$ cat config.mk
export PLATFORM = asap7
export DESIGN_NAME = pipe_stage_skid
export DESIGN_NICKNAME = d
export VERILOG_FILES = /design/src/rtl/pipe_stage_skid.sv
export SDC_FILE = /design/constraint.sdc
export NUM_CORES = 1
export LEC_CHECK = 0
export BUFFER_PORTS_ARGS = -buffer_cell BUFx2_ASAP7_75t_R
export CORE_ASPECT_RATIO = 1.1
export CORE_UTILIZATION = 57
export CORNER = TC
export CTS_CLUSTER_DIAMETER = 20
export DETAILED_ROUTE_END_ITERATION = 6
export PLACE_DENSITY = 0.91
export SLEW_MARGIN = 5
export SYNTH_ARGS = -nofsm -noshare
export SYNTH_HDL_FRONTEND = slang
export SYNTH_SLANG_ARGS = --single-unit
export TNS_END_PERCENT = 30
$ cat constraint.sdc
# times in ps, capacitances in fF
create_clock -name clk -period 730 [get_ports clk]
set_input_delay 0 -clock clk [delete_from_list [all_inputs] [get_ports clk]]
set_output_delay 0 -clock clk [all_outputs]
set_load 0.5 [all_outputs]
$ cat src/rtl/pipe_stage_skid.sv
// ============================================================================
// Module   : pipe_stage_skid
// Brief    : Valid/ready pipeline stage register with 2-entry skid buffer,
//            flush and bubble insertion; optional stall counter enabled by
//            macro PIPE_STALL_STAT_EN.
// Revision : 1.0
// ============================================================================
`default_nettype none

module pipe_stage_skid #(
    parameter int DATA_W = 96,
    parameter int CTRL_W = 4,
    parameter int STAT_W = 16
) (
    input  logic              clk,
    input  logic              reset,
    input  logic              flush,
    input  logic              in_valid,
    output logic              in_ready,
    input  logic [DATA_W-1:0] data_in,
    input  logic [CTRL_W-1:0] ctrl_in,
    output logic              out_valid,
    input  logic              out_ready,
    output logic [DATA_W-1:0] data_out,
    output logic [CTRL_W-1:0] ctrl_out,
    output logic [STAT_W-1:0] stall_cnt
);

    typedef enum logic [1:0] {
        ST_EMPTY = 2'd0,
        ST_ONE   = 2'd1,
        ST_FULL  = 2'd2
    } state_t;

    state_t            r_state;
    logic [DATA_W-1:0] r_main_data;
    logic [CTRL_W-1:0] r_main_ctrl;
    logic [DATA_W-1:0] r_skid_data;
    logic [CTRL_W-1:0] r_skid_ctrl;

    logic w_in_ready;
    logic w_out_valid;
    logic w_in_fire;
    logic w_out_fire;

    // Handshake outputs come from registered state only, never from out_ready.
    assign w_in_ready  = (r_state != ST_FULL);
    assign w_out_valid = (r_state != ST_EMPTY);
    assign w_in_fire   = in_valid & w_in_ready;
    assign w_out_fire  = w_out_valid & out_ready;

    assign in_ready  = w_in_ready;
    assign out_valid = w_out_valid;
    assign data_out  = r_main_data;
    assign ctrl_out  = w_out_valid ? r_main_ctrl : '0;

    always_ff @(posedge clk or posedge reset) begin
        if (reset) begin
            r_state     <= ST_EMPTY;
            r_main_data <= '0;
            r_main_ctrl <= '0;
            r_skid_data <= '0;
            r_skid_ctrl <= '0;
        end else if (flush) begin
            r_state <= ST_EMPTY;
        end else begin
            case (r_state)
                ST_EMPTY: begin
                    if (w_in_fire) begin
                        r_state     <= ST_ONE;
                        r_main_data <= data_in;
                        r_main_ctrl <= ctrl_in;
                    end
                end
                ST_ONE: begin
                    if (w_in_fire && w_out_fire) begin
                        r_main_data <= data_in;
                        r_main_ctrl <= ctrl_in;
                    end else if (w_in_fire) begin
                        r_state     <= ST_FULL;
                        r_skid_data <= data_in;
                        r_skid_ctrl <= ctrl_in;
                    end else if (w_out_fire) begin
                        r_state <= ST_EMPTY;
                    end
                end
                ST_FULL: begin
                    if (w_out_fire) begin
                        r_state     <= ST_ONE;
                        r_main_data <= r_skid_data;
                        r_main_ctrl <= r_skid_ctrl;
                    end
                end
                // Encoding 3 is unreachable; fall back to a clean empty stage.
                default: r_state <= ST_EMPTY;
            endcase
        end
    end

`ifdef PIPE_STALL_STAT_EN
    logic [STAT_W-1:0] r_stall_cnt;

    // Saturating count of cycles the head entry waited on downstream.
    always_ff @(posedge clk or posedge reset) begin
        if (reset) begin
            r_stall_cnt <= '0;
        end else if (w_out_valid && !out_ready && (r_stall_cnt != '1)) begin
            r_stall_cnt <= r_stall_cnt + STAT_W'(1);
        end
    end

    assign stall_cnt = r_stall_cnt;
`else
    assign stall_cnt = '0;
`endif

endmodule

`default_nettype wire

==> results of run 1 <==
[final timing paths]
check	start	to	slack (ps)	cells after the start
max	r_state[1]	data_out[86]	265	7
min in group clk	in_valid	r_state[0]	5	7
min reg2reg	data_out[33]	data_out[33]	70	2
max reg2reg	r_state[1]	data_out[86]	265	7
max in group asynchronous	reset	data_out[35]	644	7
min	reset	r_skid_data[67]	1	7
[metal layers]
layer / vias to the layer above / track usage [%] / share of wire (%)
M1: 5192 / - / -
M2: 7732 / 28.5 / 26
M3: 1630 / 29.4 / 56
M4: 248 / 2.71 / 13
M5: 0 / 3.71 / 5.0
M6: 0 / 0 / 0
M7: - / 0 / 0
[logic make-up after synthesis]
kind of cell           after synthesis
buffers and inverters              306
other                                2
DFF                                202
and+or+nand+nor                    214
AOI/OAI and AO/OA                  406
[power groups by stage]
stage / Combinational (µW) / Sequential, µW / Clock (µW)
2_1_floorplan: 207 / 455 / 0
3_3_place_gp: 250 / 457 / 0
3_5_place_dp: 254 / 459 / 0
4_1_cts: 320 / 453 / 291
5_1_grt: 376 / 461 / 303
6_report: 363 / 459 / 293
[state kept, by name, summed over array words and instances (netlist names)]
signal / count
data_out: 96
r_main_ctrl: 4
r_skid_ctrl: 4
r_skid_data: 96
r_state: 2
[what timing repair did]
action	CTS	global route
setup buffers	0	0
endpoints found under the hold margin	285	266
hold buffers	328	219
[through the flow]
stage / cell area (µm²) / total power [µW] / hold slack, ps / worst slack (ps)
finish: 222 / 1120 / 1.16 / 265
global route: 222 / 1140 / 2.96 / 256
CTS: 206 / 1060 / -59.4 / 289
detailed placement: 175 / 714 / 24.2 / 311
global placement: 175 / 708 / 23.0 / 316
floorplan: 166 / 662 / 10.7 / 176
[cells in the final DEF, fill, tap and decap left out, drive strengths merged, types with 16 or more instances in the layout]
cell | Yosys | routed
BUF | 106 | 807
DFFASRHQN | 202 | 202
TIEHI | 1 | 202
INV | 200 | 202
OA21 | 200 | 200
NAND2 | 104 | 104
AOI21 | 102 | 102
AO21 | 102 | 102
AND3 | 100 | 100
TIELO | 1 | 16
[layout make-up]
| type | count | area (µm²) | share of cell area [%] |
|---|---|---|---|
| clock buffers | 44 | 6.60 | 2.98 |
| clock inverters | 2 | 0.190 | 0.0854 |
| inverters | 200 | 8.82 | 3.97 |
| multi-input cells | 620 | 60.3 | 27.1 |
| flip-flops and latches | 202 | 76.6 | 34.5 |
| well taps | 128 | 3.73 | 1.68 |
| tie cells | 218 | 9.54 | 4.30 |
| repair buffers | 763 | 56.2 | 25.3 |
[tightest hold or removal path: stages]
cell	delay, ps
BUFx2	15
BUFx2	17
BUFx2	17
BUFx2	17
BUFx2	20
INVx4	9
BUFx8	38
==> impl_metrics.yaml, run 1 <==
status:
  status: "finished clean"
setup_path:
  crit_path_max_incr_delay_ps: 92
  crit_buf_inv: 4
  cp_data_required_time_ps: 818
  crit_chain: "INVx3 > AOI21x1 > BUFx6f > NOR2x1 > BUFx6f > AOI21x1 > BUFx2"
  crit_family: "buffers and inverters"
  start_kind: "flip-flop"
  cp_data_arrival_time_ps: 553
  crit_type: "flip-flop to flip-flop"
  cp_max_fo: 101
  cp-end-kind: "flip-flop"
  slowest_stage: "BUFx6f"
drt:
  route.m3.wl_um: 2660
  wl_per_cell_um: 2.19
  dr.pass1.iters: 4
  wl_m4_um: 630
  vias: 14800
  vias_per_cell: 6.80
  antenna_left: 0
  remaining_drc_errors: 0
  drt_first_iter_violations: 402
  drt-m2-wl_um: 1230
  routed_wl_um: 4760
sta:
  rsz0062_at_grt: "no"
  timing.slew.headroom_pct: 7.65
  setup_tns_ps: 0
  worst_pin_slew_ps: 296
  maxSlewViolCount: 0
  finalSetupViolCount: 0
  hold_violations: 0
  clock_skew_ps: 9.28
  timing.fmax_mhz: 2150
  min_period_ps: 465
  period_share_pct: 63.6
cells_and_area:
  utilization_pct: 81.5
  fillers: 914
  area_delta_synth_final_pct: 41.5
  final_layout_size_suffix_gt1_share_pct: 49.5
  finalNonFillerCells: 2177
  diodes: 0
  nets: 2135
synthesis:
  synth_top_area_share_pct: 48.8
  ys.flop_type: "DFFASRHQNx1"
  synth_fa_ha_area_share_pct: 0
  synth.most_common_cell: "DFFASRHQNx1"
  synth_xor_area_share_pct: 0
  syn-instance-count: 1130
  ys.warnings.count: 1
  synth_area_um2: 157
  synth_seq_cells: 202
  ys_types: 21
  synth-seq-area-share_pct: 48.8
  synth_comb_area_leader: "compound AO/OA/AOI/OAI gates"
  synth.top_cells.by_count: "DFFASRHQNx1, INVx1, OA21x2"
  synth_compound_area_share_pct: 26.5
  synth-simple-area-share_pct: 11.9
  syn-mean-instance-area_um2: 0.139
  synthTopCellsByArea: "DFFASRHQNx1, OA21x2, AOI21x1"
  ys_async_sr_fraction_pct: 100
  synth_top_area_cell: "DFFASRHQNx1"
clock_network:
  clockRootBuffer: "BUFx4"
  htree_levels: 1
  cts_buffer_depth: 3
  cts_tree: "done"
  cts_resized: 0
  clock_sinks: 202
  clkLatencyLatePin_ps: 99
  numCtsBuffers: 25
  path_clk_slew_ps: 16
power:
  power.leakage_uw: 0.162
  clkPwrFrac_pct: 26.3
  intPower_uw: 783
  p_per_area_mw_per_mm2: 5020
  vdd_ir_drop_max_uv: 2700
  swShare_pct: 29.8
  power.switching_uw: 332
  combPwrFrac_pct: 32.6
  p_seq_share_pct: 41.1
job:
  maxCapViolations: 0
placed_design:
  place.gp.congestion: 0.563
  dp_cells: 1584
  numPortBuffers: 206
  place_hpwl_um: 2050
floorplan:
  chipHeight_um: 19.4
  placementRows: 64
  start_util_pct: 57.6
  coreArea_um2: 272
  die_area_um2: 346
  fp.dieW_um: 17.8
  ios: 223
hold_path:
  hp-class: "input port to asynchronous set/reset pin"
global_route:
  gr-total-overflow: 0
  grt_pass1_vias: 12600
  grt_pass1_wl_um: 6180
  grt_start_max_net_pins: 121
  track_usage_pct: 13.3
(Power assumes the default switching activity.)
==> run 2, diff against run 1 <==
==> constraint.sdc (replaced) <==
# times in ps, capacitances in fF
create_clock -name clk -period 449 [get_ports clk]
set_input_delay 0 -clock clk [delete_from_list [all_inputs] [get_ports clk]]
set_output_delay 0 -clock clk [all_outputs]
set_load 0.5 [all_outputs]
==> run 2 against run 1 <==
Largest cell class unchanged. Combinational power grew 62%. Worst setup slack lost 210 ps. First-iteration DRC count shrank 21%. Design area is essentially flat.
==> impl_metrics.yaml, run 2 (synthesis gave the netlist of run 1 again) <==
placed_design:
  place.gp.congestion: 0.538
  place_hpwl_um: 2090
  numPortBuffers: 206
  dp_cells: 1588
sta:
  min_period_ps: 395
  maxSlewViolCount: 0
  setup_tns_ps: 0
  timing.slew.headroom_pct: 11.5
  fin_hold_ws_ps: 7.00
  worst_pin_slew_ps: 283
  timing.fmax_mhz: 2530
  clock_skew_ps: 7.98
  finalSetupViolCount: 0
  hold_violations: 0
  rsz0062_at_grt: "no"
  period_share_pct: 88.0
setup_path:
  crit_buf_inv: 2
  cp-end-kind: "flip-flop"
  worst_path_most_repeated_cell: "NAND2x1"
  cp_max_fo: 134
  start_kind: "flip-flop"
  cp_data_required_time_ps: 524
  crit_chain: "NAND2x1 > OR4x1 > BUFx10 > NAND2x1 > OA21x2 > BUFx2"
  crit_type: "flip-flop to flip-flop"
  crit_family: "simple AND/OR/NAND/NOR gates"
  crit_path_max_incr_delay_ps: 77
  slowest_stage: "DFFASRHQNx1"
  cp_data_arrival_time_ps: 470
floorplan:
  die_area_um2: 346
  coreArea_um2: 272
  placementRows: 64
  start_util_pct: 57.6
  fp.dieW_um: 17.8
  chipHeight_um: 19.4
  ios: 223
global_route:
  use_m3_pct: 28.3
  gr-usage-m4_pct: 2.68
  grt_pass1_wl_um: 6070
  grt_pass1_vias: 12200
  track_usage_pct: 13.1
  grt-busiest-layer: "M2"
  gr-total-overflow: 0
  gr-usage-m2_pct: 28.5
  grt_start_max_net_pins: 135
clock_network:
  path_clk_slew_ps: 17
  clock_sinks: 202
  cts_resized: 0
  ctsHoldBuffers: 327
  numCtsBuffers: 24
  cts_setup_buffers: 0
  htree_levels: 1
  clkLatencyLatePin_ps: 97
  cts_tree: "done"
  clockRootBuffer: "BUFx4"
  cts_buffer_depth: 3
power:
  power.switching_uw: 527
  intPower_uw: 1250
  clkPwrFrac_pct: 24.9
  p_total_uw: 1770
  vdd_ir_drop_max_uv: 3990
  combPwrFrac_pct: 33.2
  power.leakage_uw: 0.162
  p_seq_share_pct: 41.9
  p_per_area_mw_per_mm2: 7990
  swShare_pct: 29.7
drt:
  remaining_drc_errors: 0
  routed_wl_um: 4610
  dr.pass1.iters: 4
  vias_per_cell: 6.72
  drt_first_iter_violations: 317
  vias: 14600
  antenna_left: 0
  wl_per_cell_um: 2.11
hold_path:
  hp-class: "input port to flip-flop"
cells_and_area:
  area_delta_synth_final_pct: 41.4
  layout_commonest_cell: "BUFx2"
  finalNonFillerCells: 2179
  final_layout_size_suffix_gt1_share_pct: 49.6
  diodes: 0
  nets: 2139
  seq_area_um2: 76.6
  fillers: 891
  final_cell_mix: "BUFx2, DFFASRHQNx1, TIEHIx1, OA21x2, INVx1"
  multiInputGateArea_um2: 60.3
status:
  status: "finished clean"
job:
  maxCapViolations: 0
==> run 2: metal layers <==
metal,vias to the layer above,wire (µm)
M7,-,7
M2,7586,1220
M5,6,274
M6,6,1
M1,5198,-
M4,278,591
M3,1560,2510
==> run 2: worst paths after layout <==
check                             start              end  slack [ps]  cells past startpoint
max in group asynchronous         reset  r_skid_data[30]         333                      8
max reg2reg                  r_state[1]  r_skid_data[74]          54                      6
min                               flush     data_out[88]           7                      4
max                          r_state[1]  r_skid_data[74]          54                      6
min in group asynchronous         reset      data_out[4]           8                      7
min reg2reg                data_out[79]     data_out[79]          70                      2
==> run 2: power groups by stage <==
stage | combinational (µW) | clock [µW] | sequential [µW]
after detailed placement | 414 | 0 | 746
after CTS | 520 | 435 | 736
after global routing | 610 | 456 | 747
after floorplan | 336 | 0 | 736
after global placement | 407 | 0 | 743
final | 589 | 441 | 742
==> run 2: worst min-delay path, cell delays in order <==
cell	delay [ps]
BUFx2	14
BUFx3	40
OA21x2	40
AOI21x1	8
==> run 2: metrics by stage <==
step                      cell area [µm²]  setup slack (ps)  utilization, %
final                                 222              53.7            81.4
after global routing                  222              59.7            81.4
after CTS                             206              85.0            75.4
after detailed placement              176               131            64.4
after global placement                176               139            64.4
after floorplan                       166               181               -
==> run 2: cell type report <==
| class | instances | area share, % |
|---|---|---|
| Tie cell | 218 | 4.30 |
| Inverter | 200 | 3.98 |
| Timing Repair Buffer | 768 | 25.6 |
| Clock buffer | 42 | 2.73 |
| Sequential cell | 202 | 34.5 |
| Multi-Input combinational cell | 620 | 27.2 |
| Tap cell | 128 | 1.68 |
| Clock inverter | 1 | 0.0329 |
==> run 3, diff against run 2 <==
==> constraint.sdc (replaced) <==
# times in ps, capacitances in fF
create_clock -name clk -period 414 [get_ports clk]
set_input_delay 0 -clock clk [delete_from_list [all_inputs] [get_ports clk]]
set_output_delay 0 -clock clk [all_outputs]
set_load 0.5 [all_outputs]
==> run 3 against run 2 <==
The flow now finishes with violations (max-slew violations, negative setup slack). Clock-buffer cell count increased by 2. Critical path depth unchanged. Die area unchanged. Critical path type unchanged. Critical endpoint is now r_skid_data[6]. Largest power group unchanged.
==> impl_metrics.yaml, run 3 (synthesis gave the netlist of run 1 again) <==
status:
  status: "finished with violations"
  violations: "max-slew violations, negative setup slack"
power:
  intPower_uw: 1350
  combPwrFrac_pct: 32.4
  power.leakage_uw: 0.160
  clkPwrFrac_pct: 25.8
  swShare_pct: 29.7
  vdd_ir_drop_max_uv: 3770
  power.switching_uw: 572
  p_seq_share_pct: 41.8
  p_per_area_mw_per_mm2: 8760
cells_and_area:
  final_cell_mix: "BUFx2, DFFASRHQNx1, TIEHIx1, OA21x2, INVx1"
  area_delta_synth_final_pct: 40.1
  diodes: 0
  layout_commonest_cell: "BUFx2"
  seq_area_um2: 76.6
  final_layout_size_suffix_gt1_share_pct: 48.8
  multiInputGateArea_um2: 60.3
  nets: 2107
  fillers: 986
setup_path:
  crit_path_max_incr_delay_ps: 74
  worst_path_most_repeated_cell: "NAND2x1"
  rrSetupSlack_ps: -11
  crit_buf_inv: 2
  cp_data_required_time_ps: 490
  cp_max_fo: 110
  start_kind: "flip-flop"
  cp-end-kind: "flip-flop"
  slowest_stage: "DFFASRHQNx1"
  crit_type: "flip-flop to flip-flop"
  crit_chain: "NAND2x1 > OR4x1 > BUFx10 > NAND2x1 > OA21x2 > BUFx2"
  cp_data_arrival_time_ps: 501
  crit_family: "simple AND/OR/NAND/NOR gates"
sta:
  rsz0062_at_grt: "no"
  timing.fmax_mhz: 2350
  worst_pin_slew_ps: 346
  maxSlewViolCount: 37
  min_period_ps: 425
  period_share_pct: 103
  fin_hold_ws_ps: 0.593
  fin_ws_ps: -10.7
  finalSetupViolCount: 2
  timing.slew.headroom_pct: -7.97
  hold_violations: 0
  clock_skew_ps: 7.70
clock_network:
  htree_levels: 1
  numCtsBuffers: 24
  clkLatencyLatePin_ps: 97
  cts_setup_buffers: 0
  clockRootBuffer: "BUFx4"
  clock_sinks: 202
  cts_buffer_depth: 3
  path_clk_slew_ps: 17
  cts_tree: "done"
placed_design:
  place.gp.congestion: 0.549
  numPortBuffers: 206
  place_hpwl_um: 2090
  pre_cts_ws_ps: 95.7
drt:
  drt_first_iter_violations: 315
  remaining_drc_errors: 0
  wl_m4_um: 626
  antenna_left: 0
  dr.pass1.iters: 4
  route.m3.wl_um: 2550
  vias: 14700
  vias_per_cell: 6.85
  wl_per_cell_um: 2.16
  drt-m2-wl_um: 1210
  routed_wl_um: 4640
job:
  maxCapViolations: 0
floorplan:
  placementRows: 64
  chipHeight_um: 19.4
  die_area_um2: 346
  ios: 223
  fp.dieW_um: 17.8
  coreArea_um2: 272
  start_util_pct: 57.6
global_route:
  track_usage_pct: 13.5
  gr-total-overflow: 0
  grt_pass1_vias: 12700
  grt_start_max_net_pins: 111
  grt_pass1_wl_um: 6280
hold_path:
  hp-class: "input port to flip-flop"
run 3: path summary, 6_finish.rpt:
kind | cells after the start | startpoint | end
worst min-delay path | 4 | flush | r_state[0]
worst max register to register | 6 | r_state[1] | r_skid_data[6]
worst max-delay path | 6 | r_state[1] | r_skid_data[6]
max in group asynchronous | 7 | reset | r_skid_data[85]
min in group asynchronous | 7 | reset | data_out[91]
worst min register to register | 2 | data_out[0] | data_out[0]
run 3: worst min-delay path, stage by stage:
cell and delay (ps):
BUFx3 16, BUFx6f 48, AOI21x1 19, BUFx2 18
run 3: layout make-up:
type | instances | area share [%]
inverters | 200 | 4.02
tie cells | 218 | 4.34
repair buffers | 736 | 24.8
clock buffers | 44 | 2.92
flip-flops and latches | 202 | 34.8
well taps | 128 | 1.70
multi-input cells | 620 | 27.4
run 3: what timing repair did:
item                       in CTS  in global routing
setup endpoints to repair       0                  0
hold buffers                  328                187
hold endpoints to repair      288                182
run 3: stage by stage:
stage                     TNS, ps  util (%)  cell area [µm²]  instances  power (µW)
after floorplan                 0         -              166       1346        1160
after global placement          0      64.5              176       1589        1250
after detailed placement        0      64.5              176       1589        1260
after CTS                       0      75.7              206       1961        1850
after global routing            0      80.7              220       2148        1970
final                       -11.3      80.7              220       2148        1930
run 3: routing by layer:
| metal | GRT usage (%) | vias to the layer above | part of all wire, % |
|---|---|---|---|
| M1 | - | 5136 | - |
| M2 | 28.7 | 7667 | 26 |
| M3 | 30.5 | 1627 | 55 |
| M4 | 2.86 | 266 | 13 |
| M7 | 0 | - | 0.24 |
| M5 | 3.62 | 7 | 5.1 |
| M6 | 0 | 6 | 0.022 |
run 3: power by group through the flow:
stage	Clock, µW	Combinational [µW]	Sequential (µW)
after floorplan	0	364	798
after global placement	0	442	806
after detailed placement	0	450	809
after CTS	490	565	798
after global routing	512	646	810
final	497	623	806
